`config.mk`:
```
export PLATFORM = asap7
export DESIGN_NAME = bus_source_encoder
export DESIGN_NICKNAME = d
export VERILOG_FILES = /design/src/rtl/cpu_bus_pkg.sv /design/src/rtl/prio_encoder24.sv /design/src/rtl/bus_source_encoder.sv
export SDC_FILE = /design/constraint.sdc
export NUM_CORES = 1
export LEC_CHECK = 0
export ABC_AREA = 1
export BUFFER_PORTS_ARGS = -buffer_cell BUFx2_ASAP7_75t_R
export CAP_MARGIN = 20
export CORE_UTILIZATION = 35
export CORNER = BC
export CTS_CLUSTER_SIZE = 10
export DETAILED_ROUTE_END_ITERATION = 7
export PLACE_DENSITY = 0.66
export RECOVER_POWER = 100
export SLEW_MARGIN = 15
export SYNTH_ARGS = -nofsm -noshare
export SYNTH_HDL_FRONTEND = slang
export SYNTH_SLANG_ARGS = --single-unit
```
`constraint.sdc`:
```
# times in ps, capacitances in fF
create_clock -name clk -period 280 [get_ports clk]
set_input_delay 0 -clock clk [delete_from_list [all_inputs] [get_ports clk]]
set_output_delay 0 -clock clk [all_outputs]
set_load 5 [all_outputs]
```
`src/rtl/cpu_bus_pkg.sv`:
```
// Shared definitions for the datapath bus source selection logic.
// Holds the bus mux select codes, the request vector geometry and the
// encoder FSM state encodings. Both the encoder and the bus mux use it.
package cpu_bus_pkg;

  localparam int NUM_REGS    = 16;
  localparam int NUM_SPECIAL = 8;
  localparam int REQ_W       = NUM_REGS + NUM_SPECIAL;
  localparam int SEL_W       = 5;
  localparam int CNT_W       = 8;

  // Register sources occupy codes 0..15. Code k is register Rk.
  localparam logic [SEL_W-1:0] SEL_R0  = 5'd0;
  localparam logic [SEL_W-1:0] SEL_R1  = 5'd1;
  localparam logic [SEL_W-1:0] SEL_R2  = 5'd2;
  localparam logic [SEL_W-1:0] SEL_R3  = 5'd3;
  localparam logic [SEL_W-1:0] SEL_R4  = 5'd4;
  localparam logic [SEL_W-1:0] SEL_R5  = 5'd5;
  localparam logic [SEL_W-1:0] SEL_R6  = 5'd6;
  localparam logic [SEL_W-1:0] SEL_R7  = 5'd7;
  localparam logic [SEL_W-1:0] SEL_R8  = 5'd8;
  localparam logic [SEL_W-1:0] SEL_R9  = 5'd9;
  localparam logic [SEL_W-1:0] SEL_R10 = 5'd10;
  localparam logic [SEL_W-1:0] SEL_R11 = 5'd11;
  localparam logic [SEL_W-1:0] SEL_R12 = 5'd12;
  localparam logic [SEL_W-1:0] SEL_R13 = 5'd13;
  localparam logic [SEL_W-1:0] SEL_R14 = 5'd14;
  localparam logic [SEL_W-1:0] SEL_R15 = 5'd15;

  // Special sources occupy codes 16..23, in specOut bit order.
  localparam logic [SEL_W-1:0] SEL_HI     = 5'd16;
  localparam logic [SEL_W-1:0] SEL_LO     = 5'd17;
  localparam logic [SEL_W-1:0] SEL_ZHI    = 5'd18;
  localparam logic [SEL_W-1:0] SEL_ZLO    = 5'd19;
  localparam logic [SEL_W-1:0] SEL_PC     = 5'd20;
  localparam logic [SEL_W-1:0] SEL_MDR    = 5'd21;
  localparam logic [SEL_W-1:0] SEL_INPORT = 5'd22;
  localparam logic [SEL_W-1:0] SEL_C      = 5'd23;

  // No source: the bus mux drives zero.
  localparam logic [SEL_W-1:0] SEL_NONE = 5'd31;

  localparam logic [CNT_W-1:0] CNT_MAX = {CNT_W{1'b1}};

  typedef enum logic [1:0] {
    ST_IDLE  = 2'd0,
    ST_DRIVE = 2'd1,
    ST_FAULT = 2'd2
  } enc_state_t;

endpackage

```
`src/rtl/prio_encoder24.sv`:
```
// Combinational 24-input priority encoder.
// Ports:
//   req   in  24  request strobes, bit k maps to select code k
//   any   out 1   at least one strobe set
//   multi out 1   two or more strobes set
//   idx   out 5   lowest set index (0 when none set)
// Unknown request bits are treated as set in simulation so that an X on a
// strobe shows up as a driver instead of silently vanishing.
module prio_encoder24
  import cpu_bus_pkg::*;
(
  input  logic [REQ_W-1:0] req,
  output logic             any,
  output logic             multi,
  output logic [SEL_W-1:0] idx
);

  logic [REQ_W-1:0] req_k;

  always_comb begin
    for (int k = 0; k < REQ_W; k++) begin
      req_k[k] = (req[k] !== 1'b0);
    end
  end

  always_comb begin
    idx = '0;
    // Scan downward so the lowest set index is the last one written.
    for (int k = REQ_W - 1; k >= 0; k--) begin
      if (req_k[k]) idx = SEL_W'(k);
    end
  end

  assign any = |req_k;
  // Clearing the lowest set bit leaves something only if two or more were set.
  assign multi = |(req_k & (req_k - REQ_W'(1)));

endmodule

```
`src/rtl/bus_source_encoder.sv`:
```
// Registered bus source encoder.
// Turns the one-hot register and special drive strobes into the bus mux
// select, one cycle after they are sampled. Multiple drivers on one cycle
// are resolved by lowest index and recorded in a sticky flag and a
// saturating counter.
// Ports:
//   clk            in  1      rising-edge clock
//   clr            in  1      synchronous reset, active-low
//   regOut         in  16     register drive strobes, bit i = Ri out
//   specOut        in  8      special strobes, bit0 HI .. bit7 C
//   clearConflict  in  1      clears conflict flag and counter
//   busSel         out 5      registered bus mux select
//   busValid       out 1      busSel names a real source
//   conflict       out 1      sticky multi-driver flag
//   conflictCount  out 8      conflicting cycles, saturating
//   state          out 2      FSM state (0 IDLE, 1 DRIVE, 2 FAULT)
module bus_source_encoder
  import cpu_bus_pkg::*;
(
  input  logic                   clk,
  input  logic                   clr,
  input  logic [NUM_REGS-1:0]    regOut,
  input  logic [NUM_SPECIAL-1:0] specOut,
  input  logic                   clearConflict,
  output logic [SEL_W-1:0]       busSel,
  output logic                   busValid,
  output logic                   conflict,
  output logic [CNT_W-1:0]       conflictCount,
  output logic [1:0]             state
);

  logic             any;
  logic             multi;
  logic [SEL_W-1:0] idx;
  enc_state_t       state_q;

  prio_encoder24 u_prio (
    .req   ({specOut, regOut}),
    .any   (any),
    .multi (multi),
    .idx   (idx)
  );

  // Every state is reachable from every state in one edge; the next state
  // depends only on how many strobes are set this cycle.
  always_ff @(posedge clk) begin
    if (!clr) begin
      state_q       <= ST_IDLE;
      busSel        <= SEL_NONE;
      busValid      <= 1'b0;
      conflict      <= 1'b0;
      conflictCount <= '0;
    end else begin
      if (!any) begin
        state_q  <= ST_IDLE;
        busSel   <= SEL_NONE;
        busValid <= 1'b0;
      end else begin
        state_q  <= multi ? ST_FAULT : ST_DRIVE;
        busSel   <= idx;
        busValid <= 1'b1;
      end

      // A conflict on the same edge as a clear wins: the clear wipes the
      // history and this cycle becomes the first recorded conflict.
      if (multi) begin
        conflict <= 1'b1;
        if (clearConflict) begin
          conflictCount <= CNT_W'(1);
        end else if (conflictCount != CNT_MAX) begin
          conflictCount <= conflictCount + CNT_W'(1);
        end
      end else if (clearConflict) begin
        conflict      <= 1'b0;
        conflictCount <= '0;
      end
    end
  end

  assign state = state_q;

endmodule

```
# Word level (Yosys, flattened, before mapping)
# Index checks and enable logic that the tools add are counted.
# totals
register_bits	17
input_bits	27
out_inout_bits	17
word_cells	71
# classes
addsub	2
n_eq_ne	25
muxes	32
bitwise_logic	1
reduce_logical	6
# op_table
operator	count
5-bit 2-to-1 mux	24
24-bit OR reduction	2
8-bit 2-to-1 mux	4
24-bit AND	1
1-bit !== test (second input constant)	24
24-bit by 1-bit subtractor with 24-bit output (second input constant)	1
8-bit by 1-bit adder with 8-bit output (second input constant)	1
8-bit != test (second input constant)	1
2-bit AND reduction	2
2-bit nonzero test	2
1-bit 2-to-1 mux	3
2-bit 2-to-1 mux	1

# Logic depth before layout (Yosys ltp)
# Gate-level depths: netlist (run 1).
# depth
word_depth	25
mapped_depth	13

# Hierarchy
# From an unflattened synthesis (run 1), not the netlist that was laid out.
# unflattened
hier_cells	191
area_unflattened_um2	21.374
# by_module_without_submodules
mod	n_inst	cells_per_inst	area_per_inst_um2	seq_area_each_um2
bus_source_encoder	1	101	12.364	4.957
prio_encoder24	1	90	9.010	0.000

# Worst setup path after synthesis (run 1)
# Ideal clock, no wire load.
# synth_path
path_kind	reg2reg
from	register conflictCount[2]
to	register conflictCount[4]
setup_ps	11.0
arrival_ps	213.9
required_ps	269.0
path_slack_ps	55.1
stages_incl_launch_ff	9
synth_period_minus_slack_ps	224.9
cell_sequence	DFFHQNx1 -> INVx1 -> AND3x1 -> AND3x1 -> AND2x2 -> INVx1 -> OAI22x1 -> OA21x2 -> NOR2x2
# synth_via
elab_chain_len	4
# synth_rtl
item	line_no	text
start: declaration	bus_source_encoder.sv:28	output logic [CNT_W-1:0] conflictCount,
start signal: assignment	bus_source_encoder.sv:71	conflictCount <= conflictCount + CNT_W'(1);
8-bit by 1-bit adder with 8-bit output	bus_source_encoder.sv:71	
8-bit 2-to-1 mux	bus_source_encoder.sv:70	end else if (conflictCount != CNT_MAX) begin
8-bit 2-to-1 mux	bus_source_encoder.sv:68	if (clearConflict) begin
8-bit 2-to-1 mux	bus_source_encoder.sv:66	if (multi) begin
# Parallel ways exist; a longest one is shown, timed or not. The select of a mux whose other input is x is not followed.
# A chain may end at the register's enable or synchronous reset.

# Worst setup path in the final report (run 1)
# layout_path
from	input regOut[1]
to	register conflictCount[7]
# layout_via
elab_chain_len	6
# layout_rtl
item	line_no	text
start: declaration	bus_source_encoder.sv:22	input logic [NUM_REGS-1:0] regOut,
1-bit !== test *	prio_encoder24.sv:22	req_k[k] = (req[k] !== 1'b0);
24-bit by 1-bit subtractor with 24-bit output	prio_encoder24.sv:36	assign multi = |(req_k & (req_k - REQ_W'(1)));
24-bit AND *	prio_encoder24.sv:36	
24-bit OR reduction *	prio_encoder24.sv:36	
2-bit nonzero test (no source line)	--	
2-bit AND reduction (no source line)	--	
# Every way passes the cells marked *; elsewhere a longest branch is shown, timed or not.

==> results.sh, run 1 <==
export IMPL_grt_busiest_layer="M2"
export IMPL_io_buffers=43
export IMPL_cpPeakStageDelay_ps=32
export IMPL_start_util=0.362
export IMPL_period_minus_slack_ps=222
export IMPL_path_class="in -> reg"
export IMPL_synthCells=182
export IMPL_cts_buffers=3
export IMPL_m4_usage=0.0167
export IMPL_synthesis_area_um2=19.5
export IMPL_grt_use_m3=0.0870
export IMPL_seq_area_um2=4.96
export IMPL_drt_iter0_drc=27
export IMPL_syn2layout_area_growth_pct=27.4
export IMPL_clk_path_buf_depth=2
export IMPL_power_leakage_nw=14.4
export IMPL_num_io_pins=44
export IMPL_synth_avg_cell_area_um2=0.107
export IMPL_outcome="finished clean"
export IMPL_finClkSkew_ps=2.80
export IMPL_clock_root_buffer="BUFx2"
export IMPL_maxCapViolations=0
export IMPL_crit_family="simple AND/OR/NAND/NOR gates"
export IMPL_arrival_ps=256
export IMPL_cts_setup_buffers=0
export IMPL_cp_end_kind="flop"
export IMPL_tns_ps=0
export IMPL_m2_usage=0.118
export IMPL_die_area_um2=89.6
export IMPL_placed_cell_area_um2=24.1
export IMPL_clk_latency_ps=33
export IMPL_required_ps=314
export IMPL_drt_vias_per_instance=5.24
export IMPL_place_gp_congestion=0.497
export IMPL_setup_ws_ps=57.8
export IMPL_fmax_mhz=4500
export IMPL_first_pass_iters=2
export IMPL_fin_area_um2=24.9
export IMPL_path_common_cell="AND2x2"
export IMPL_post_route_period_util=0.794
export IMPL_drive_above_1_share=0.370
export IMPL_remaining_drc_errors=0
export IMPL_dp_cells=277
export IMPL_setup_viol=0
export IMPL_cts_tree="done"
export IMPL_clk_pin_slew_ps=22
export IMPL_ys_seq_area_frac=0.254
export IMPL_crit_slowest_cell="AND3x1"
export IMPL_grtUsageTotal=0.0501
export IMPL_hpwlAfterDp_um=306
export IMPL_rsz0062_at_grt="false"
export IMPL_multi_input_area_um2=12.1
export IMPL_grt_max_degree=12
export IMPL_path_cells="BUFx2 -> BUFx2 -> NOR2x1 -> AND2x2 -> AND2x2 -> AND3x1 -> NAND2x2 -> AND2x2 -> OR5x1 -> NOR2x1 -> INVx1 -> AO21x1 -> AND2x2"
export IMPL_critPathMaxFanout=7
export IMPL_ys_warn_count=1
export IMPL_wl_per_cell_um=1.21
export IMPL_core_area_um2=53.9
export IMPL_cts_sinks=17
export IMPL_synth_nets=209
export IMPL_place_ws_ps=48.4
export IMPL_final_core_util=0.461
export IMPL_hp_class="in -> reg"
export IMPL_num_rows=27
export IMPL_crit_path_start_kind="input port"
export IMPL_powerDensity_nw_per_um2=8970
export IMPL_cts_htree_levels=1
export IMPL_final_nets=263
export IMPL_ys_ff_latch=17
export IMPL_grt_pass1_vias=1511
export IMPL_die_height_um=9.47
export IMPL_die_w_um=9.47
export IMPL_via_count=1514
export IMPL_final_cells=289
export IMPL_insertedDiodeCount=0
export IMPL_tightestPinTransition_ps=79.8
export IMPL_routed_wl_um=349
export IMPL_slew_viol_final=0
export IMPL_overflow=0
export IMPL_ir_drop_uv=2310
export IMPL_hold_viol=0
export IMPL_grt_pass1_wl_um=588
export IMPL_relSlewSlack=0.751
export IMPL_synth_distinct_cells=25
export IMPL_fillers=330
export IMPL_ant_nets=0
export IMPL_ctsResizeCount=0
export IMPL_crit_buf_inv=3
## area by class of cell
class                   instances  share of cell area
well taps                      54              0.0633
inverters                      47              0.0827
clock buffers                   4              0.0182
repair buffers                 51               0.150
flip-flops and latches         17               0.199
multi-input cells             116               0.487
## cells in the mapped netlist
| cell type | instances | area [µm²] |
|---|---|---|
| INVx1 | 46 | 2.01 |
| AO21x1 | 17 | 1.49 |
| DFFHQNx1 | 17 | 4.96 |
| NOR2x1 | 16 | 1.40 |
| AOI21x1 | 15 | 1.75 |
| AND2x2 | 13 | 1.14 |
| OA21x2 | 8 | 0.816 |
| OAI21x1 | 8 | 0.933 |
| NAND2x1 | 7 | 0.612 |
| AND3x1 | 6 | 0.525 |
| NAND3x1 | 6 | 0.962 |
| NOR2x2 | 4 | 0.583 |
| AND2x4 | 3 | 0.437 |
| OR4x1 | 3 | 0.306 |
| BUFx2 | 2 | 0.146 |
| OAI22x1 | 2 | 0.292 |
| AND3x4 | 1 | 0.204 |
| AO22x1 | 1 | 0.131 |
| INVx2 | 1 | 0.0583 |
| MAJx2 | 1 | 0.131 |
| NAND2x2 | 1 | 0.146 |
| OA211x2 | 1 | 0.117 |
| OR3x1 | 1 | 0.0875 |
| OR5x1 | 1 | 0.117 |
| XNOR2x2 | 1 | 0.160 |
## power by group
part           leakage [nW]   total, W  internal, W  switching [W]
Combinational          11.4  0.0000602    0.0000260      0.0000342
Clock                 0.359  0.0000686    0.0000386      0.0000300
Sequential             2.66  0.0000942    0.0000927     0.00000155
Total                  14.4   0.000223     0.000157      0.0000657
## worst register-to-register path: stages (launching register included)
cell	delay, ps
DFFHQNx1	47
NOR2x1	20
AND3x1	29
AND3x1	23
AND2x2	17
INVx1	9
OAI22x1	38
OA21x2	32
NOR2x2	7
## final timing paths
path	depth (start not counted)	slack, ps	from	to
setup / recovery	13	58	regOut[1]	conflictCount[7]$_SDFFE_PN0P_
hold / removal	5	1	regOut[2]	busSel[0]$_SDFF_PN1_
setup reg to reg	8	60	conflictCount[1]$_SDFFE_PN0P_	conflictCount[4]$_SDFFE_PN0P_
hold reg to reg	2	46	conflict$_SDFFE_PN0P_	conflict$_SDFFE_PN0P_
## placed cells by master, fill, tap and decap left out, drive strengths merged
cell type / synthesis / final
BUF: 2 / 55
OR4: 3 / 3
AOI21: 15 / 15
NAND3: 6 / 6
AO21: 17 / 17
AO22: 1 / 1
NOR2: 20 / 20
NAND2: 8 / 8
OAI22: 2 / 2
AND2: 16 / 16
MAJ: 1 / 1
XNOR2: 1 / 1
OR3: 1 / 1
OAI21: 8 / 8
OA21: 8 / 8
INV: 47 / 47
DFFHQN: 17 / 17
OA211: 1 / 1
OR5: 1 / 1
AND3: 7 / 7
## cells by family (layout without fill, tap and decap cells)
kind of cell / count (synthesis) / count (layout) / share of synthesized area
AND/OR/NAND/NOR: 62 / 62 / 0.334
AO/OA/AOI/OAI: 52 / 52 / 0.283
buffers and inverters: 49 / 102 / 0.114
flip-flops: 17 / 17 / 0.254
adder cells (fa/ha/maj): 1 / 1 / 0.00673
XOR/XNOR: 1 / 1 / 0.00822
## registers in the layout, summed over array words and instances, names as in the netlist
name / count
busValid: 1
conflictCount: 8
conflict: 1
state: 2
busSel: 5
## per-stage QoR
step           total power (W)  hold slack (ps)
6_report              0.000223             1.14
2_1_floorplan         0.000136            -4.03
5_1_grt               0.000231            0.797
4_1_cts               0.000225            0.242
3_5_place_dp          0.000156             10.7
3_3_place_gp          0.000156             10.7
## what timing repair did
action	in CTS	in global routing
endpoints found under the hold margin	8	0
hold buffers	8	0
endpoints found under the setup margin	0	0
## per-layer routing
layer | wire, µm | share of wire
M7 | 0 | 0
M6 | 0 | 0
M5 | 19 | 0.054
M4 | 27 | 0.077
M3 | 148 | 0.42
M2 | 153 | 0.44
No activity file was read; power rests on OpenSTA's default activity.
==> run 2, diff against run 1 <==
--- a/config.mk
+++ b/config.mk
@@ -12,7 +12,7 @@
 export CORNER = BC
 export CTS_CLUSTER_SIZE = 10
 export DETAILED_ROUTE_END_ITERATION = 7
-export PLACE_DENSITY = 0.66
+export PLACE_DENSITY = 0.68
 export RECOVER_POWER = 100
 export SLEW_MARGIN = 15
 export SYNTH_ARGS = -nofsm -noshare
==> constraint.sdc (replaced) <==
# times in ps, capacitances in fF
create_clock -name clk -period 195 [get_ports clk]
set_input_delay 0 -clock clk [delete_from_list [all_inputs] [get_ports clk]]
set_output_delay 0 -clock clk [all_outputs]
set_load 5 [all_outputs]
==> results.sh, run 2 (same netlist as run 1, synthesis figures left out) <==
export IMPL_outcome="finished clean"
export IMPL_rrSetupSlack_ps=5
export IMPL_place_gp_congestion=0.492
export IMPL_cp_end_kind="flop"
export IMPL_num_rows=27
export IMPL_setup_viol=0
export IMPL_path_cells="NOR2x1 -> AND3x4 -> AND3x1 -> AND2x2 -> INVx2 -> OAI22x1 -> BUFx6f -> NAND3x1 -> AOI21x1"
export IMPL_syn2layout_area_growth_pct=45.9
export IMPL_grt_max_degree=12
export IMPL_rsz0062_at_grt="false"
export IMPL_path_class="reg -> reg"
export IMPL_cts_sinks=17
export IMPL_num_io_pins=44
export IMPL_core_area_um2=53.9
export IMPL_critPathMaxFanout=4
export IMPL_routed_wl_um=373
export IMPL_power_leakage_nw=17.8
export IMPL_required_ps=217
export IMPL_regMostFlops="conflictCount"
export IMPL_via_count=1656
export IMPL_ctsResizeCount=0
export IMPL_insertedDiodeCount=0
export IMPL_drive_above_1_share=0.467
export IMPL_cpPeakStageDelay_ps=42
export IMPL_drt_vias_per_instance=5.08
export IMPL_tightestPinTransition_ps=81.8
export IMPL_r2r_start="conflictCount[1]$_SDFFE_PN0P_"
export IMPL_final_core_util=0.528
export IMPL_finClkSkew_ps=2.35
export IMPL_drt_iter0_drc=26
export IMPL_fmax_mhz=5260
export IMPL_reg2reg_depth=9
export IMPL_powerDensity_nw_per_um2=11800
export IMPL_arrival_ps=212
export IMPL_clk_path_buf_depth=2
export IMPL_crit_path_start_kind="flop"
export IMPL_fin_hold_ws_ps=3.91
export IMPL_maxCapViolations=0
export IMPL_largest_reg_flops=8
export IMPL_clk_pin_slew_ps=22
export IMPL_hold_viol=0
export IMPL_layout_common_cells="59 x BUFx2, 45 x INVx1, 30 x BUFx3, 17 x AO21x1, 17 x DFFHQNx1"
export IMPL_min_delay_start="specOut[6]"
export IMPL_final_common_cell="BUFx2"
export IMPL_relSlewSlack=0.744
export IMPL_overflow=0
export IMPL_clk_latency_ps=33
export IMPL_fillers=328
export IMPL_start_util=0.362
export IMPL_p_total_w=0.000335
export IMPL_cts_htree_levels=1
export IMPL_hpwlAfterDp_um=336
export IMPL_crit_slowest_cell="DFFHQNx1"
export IMPL_grtUsageTotal=0.0527
export IMPL_remaining_drc_errors=0
export IMPL_whs_path_depth=4
export IMPL_hp_class="in -> reg"
export IMPL_cts_tree="done"
export IMPL_grt_pass1_wl_um=620
export IMPL_cts_buffers=3
export IMPL_slew_viol_final=0
export IMPL_final_nets=300
export IMPL_ant_nets=0
export IMPL_grt_pass1_vias=1674
export IMPL_clock_root_buffer="BUFx2"
export IMPL_die_area_um2=89.6
export IMPL_whs_endpoint="busValid$_SDFF_PN0_"
export IMPL_post_route_period_util=0.974
export IMPL_io_buffers=43
export IMPL_die_w_um=9.47
export IMPL_period_minus_slack_ps=190
export IMPL_wl_per_cell_um=1.14
export IMPL_die_height_um=9.47
export IMPL_rr_endpoint="conflictCount[1]$_SDFFE_PN0P_"
export IMPL_first_pass_iters=2
export IMPL_ir_drop_uv=3130
run 2: report_power, final:
part	total [W]	switching [W]	internal, W
logic	0.000102	0.0000527	0.0000496
registers	0.000135	0.00000176	0.000133
clock network	0.0000981	0.0000427	0.0000554
total	0.000335	0.0000972	0.000238
run 2: metrics by stage:
stage,worst slack [ps],instance area [µm²],setup TNS [ps],std cells
6_report,5.04,28.5,0,326
5_1_grt,0.764,28.5,0,326
4_1_cts,3.17,28.5,0,325
3_5_place_dp,-12.1,27.3,-85.6,311
3_3_place_gp,-9.85,27.3,-68.3,311
2_1_floorplan,-10.7,19.7,-11.5,182
run 2: layer usage:
metal | GRT usage | vias to the layer above | wire length, µm
M3 | 0.102 | 62 | 169
M4 | 0.0180 | 22 | 35
M7 | 0 | - | 0
M6 | 0 | 0 | 0
M2 | 0.109 | 816 | 142
M1 | - | 756 | -
M5 | 0.0285 | 0 | 24
run 2: how the worst max path moves through the flow:
stage | start | to | slack [ps] | depth (start not counted)
after CTS | conflictCount[1]$_SDFFE_PN0P_ | conflictCount[1]$_SDFFE_PN0P_ | 3 | 9
after detailed placement | regOut[12] | conflictCount[1]$_SDFFE_PN0P_ | -12 | 12
after floorplan | conflictCount[2]$_SDFFE_PN0P_ | conflictCount[4]$_SDFFE_PN0P_ | -11 | 8
final | conflictCount[1]$_SDFFE_PN0P_ | conflictCount[1]$_SDFFE_PN0P_ | 5 | 9
after global routing | conflictCount[0]$_SDFFE_PN0P_ | conflictCount[1]$_SDFFE_PN0P_ | 0.8 | 9
after global placement | regOut[12] | conflictCount[1]$_SDFFE_PN0P_ | -10 | 12
run 2: final cells by class:
cell class,count,area (µm²),share of cell area
timing repair buffer,88,7.00,0.246
tap,54,1.57,0.0553
clock buffer,4,0.452,0.0159
multi-input combinational,116,12.4,0.435
sequential,17,4.96,0.174
inverter,47,2.08,0.0733
run 2: critical path: cells and delay by family (launching register included):
kind / cells / cell delay (ps)
AOI/OAI and AO/OA: 2 / 27
DFF: 1 / 42
buffers and inverters: 2 / 26
and+or+nand+nor: 5 / 82
run 2: timing repair:
action / in CTS / in global routing
gates cloned: 0 / 0
pin swaps: 0 / 4
setup endpoints to repair: 6 / 4
hold buffers: 8 / 0
endpoints found under the hold margin: 8 / 0
setup buffers: 2 / 1
==> run 3, diff against run 2 <==
--- a/config.mk
+++ b/config.mk
@@ -6,13 +6,13 @@
 export NUM_CORES = 1
 export LEC_CHECK = 0
 export ABC_AREA = 1
-export BUFFER_PORTS_ARGS = -buffer_cell BUFx2_ASAP7_75t_R
 export CAP_MARGIN = 20
 export CORE_UTILIZATION = 35
 export CORNER = BC
 export CTS_CLUSTER_SIZE = 10
 export DETAILED_ROUTE_END_ITERATION = 7
-export PLACE_DENSITY = 0.68
+export DONT_BUFFER_PORTS = 1
+export PLACE_DENSITY = 0.6
 export RECOVER_POWER = 100
 export SLEW_MARGIN = 15
 export SYNTH_ARGS = -nofsm -noshare
==> results.sh, run 3 (same netlist as run 1, synthesis figures left out) <==
export IMPL_tightestPinTransition_ps=80.3
export IMPL_regMostFlops="conflictCount"
export IMPL_via_count=1493
export IMPL_path_class="reg -> reg"
export IMPL_num_rows=27
export IMPL_wl_m3_um=155
export IMPL_power_leakage_nw=15.1
export IMPL_hp_class="in -> reg"
export IMPL_slew_viol_final=0
export IMPL_fillers=318
export IMPL_ctsResizeCount=0
export IMPL_m2_usage=0.118
export IMPL_hpwlAfterDp_um=316
export IMPL_syn2layout_area_growth_pct=26.8
export IMPL_start_util=0.362
export IMPL_die_w_um=9.47
export IMPL_tns_ps=0
export IMPL_drt_iter0_drc=16
export IMPL_io_buffers=0
export IMPL_fin_hold_ws_ps=1.48
export IMPL_place_gp_congestion=0.500
export IMPL_arrival_ps=210
export IMPL_die_area_um2=89.6
export IMPL_first_pass_iters=2
export IMPL_maxCapViolations=0
export IMPL_overflow=0
export IMPL_remaining_drc_errors=0
export IMPL_min_delay_start="specOut[6]"
export IMPL_insertedDiodeCount=0
export IMPL_m4_usage=0.0199
export IMPL_largest_reg_flops=8
export IMPL_grt_pass1_wl_um=613
export IMPL_crit_family="simple AND/OR/NAND/NOR gates"
export IMPL_clk_pin_slew_ps=22
export IMPL_num_io_pins=44
export IMPL_cts_buffers=3
export IMPL_cts_sinks=17
export IMPL_layout_common_cells="44 x INVx1, 30 x BUFx2, 17 x AO21x1, 17 x DFFHQNx1, 16 x NOR2x1"
export IMPL_required_ps=218
export IMPL_wl_per_cell_um=1.32
export IMPL_seq_area_um2=4.96
export IMPL_wl_m2_um=152
export IMPL_final_nets=254
export IMPL_finClkSkew_ps=0.254
export IMPL_critPathMaxFanout=6
export IMPL_cts_tree="done"
export IMPL_grtUsageTotal=0.0536
export IMPL_final_common_cell="INVx1"
export IMPL_whs_path_depth=4
export IMPL_final_core_util=0.459
export IMPL_r2r_start="conflictCount[0]$_SDFFE_PN0P_"
export IMPL_final_cells=280
export IMPL_crit_buf_inv=2
export IMPL_rr_endpoint="conflictCount[6]$_SDFFE_PN0P_"
export IMPL_powerDensity_nw_per_um2=11200
export IMPL_core_area_um2=53.9
export IMPL_fin_area_um2=24.7
export IMPL_outcome="finished clean"
export IMPL_clk_path_buf_depth=2
export IMPL_grt_use_m3=0.0988
export IMPL_fmax_mhz=5320
export IMPL_clock_root_buffer="BUFx2"
export IMPL_cts_htree_levels=1
export IMPL_grt_max_degree=12
export IMPL_cpPeakStageDelay_ps=42
export IMPL_setup_viol=0
export IMPL_path_cells="NOR2x1 -> AND3x4 -> AND3x1 -> AND2x2 -> INVx2 -> OAI22x1 -> BUFx6f -> NAND3x1 -> AOI21x1"
export IMPL_reg2reg_depth=9
export IMPL_rsz0062_at_grt="false"
export IMPL_multi_input_area_um2=12.4
export IMPL_routed_wl_um=370
export IMPL_clk_latency_ps=33
export IMPL_dp_cells=253
export IMPL_grt_busiest_layer="M2"
export IMPL_ant_nets=0
export IMPL_hold_viol=0
export IMPL_ir_drop_uv=2370
export IMPL_wl_m4_um=34
export IMPL_cp_end_kind="flop"
export IMPL_whs_endpoint="busValid$_SDFF_PN0_"
export IMPL_relSlewSlack=0.749
export IMPL_period_minus_slack_ps=188
export IMPL_placed_cell_area_um2=22.9
export IMPL_crit_path_start_kind="flop"
export IMPL_grt_pass1_vias=1524
export IMPL_post_route_period_util=0.963
export IMPL_die_height_um=9.47
export IMPL_crit_slowest_cell="DFFHQNx1"
export IMPL_rrSetupSlack_ps=7
export IMPL_drt_vias_per_instance=5.33
export IMPL_drive_above_1_share=0.363
==> run 3: worst max-delay path by stage <==
stage	from	end	cells after the start
after floorplan	conflictCount[2]$_SDFFE_PN0P_	conflictCount[4]$_SDFFE_PN0P_	8
after global placement	conflictCount[1]$_SDFFE_PN0P_	conflictCount[1]$_SDFFE_PN0P_	9
after detailed placement	conflictCount[1]$_SDFFE_PN0P_	conflictCount[5]$_SDFFE_PN0P_	9
after CTS	conflictCount[0]$_SDFFE_PN0P_	conflictCount[0]$_SDFFE_PN0P_	9
after global routing	conflictCount[0]$_SDFFE_PN0P_	conflictCount[5]$_SDFFE_PN0P_	9
final	conflictCount[0]$_SDFFE_PN0P_	conflictCount[6]$_SDFFE_PN0P_	9
==> run 3: layout make-up <==
cell class / count / area share
clock buffer: 4 / 0.0118
inverter: 47 / 0.0849
multi-input combinational: 116 / 0.501
sequential: 17 / 0.200
tap: 54 / 0.0637
timing repair buffer: 42 / 0.138
==> run 3: through the flow <==
stage	total power [W]	worst slack, ps
after floorplan	0.000195	-10.7
after global placement	0.000205	-0.667
after detailed placement	0.000205	-3.20
after CTS	0.000280	4.66
after global routing	0.000289	1.16
final	0.000278	7.15
==> run 3: repair_timing <==
item / 4_1_cts / 5_1_grt
endpoints found under the setup margin: 6 / 6
setup buffers: 2 / 3
hold buffers: 18 / 0
hold endpoints to repair: 17 / 0
cloned: 0 / 0
pin swaps: 1 / 5
==> run 3: metal layers <==
metal | vias to the layer above | part of all wire
M7 | - | 0
M6 | 0 | 0
M5 | 0 | 0.076
M4 | 24 | 0.092
M3 | 65 | 0.42
M2 | 740 | 0.41
M1 | 664 | -
==> run 3: tightest hold or removal path, stage by stage <==
cell    delay [ps]
NOR2x1           5
INVx1            6
OA21x2          19
BUFx2           15
==> run 3: power by group <==
group	internal [W]	switching [W]
Sequential	0.000133	0.00000176
Clock	0.0000274	0.0000404
Combinational	0.0000344	0.0000410
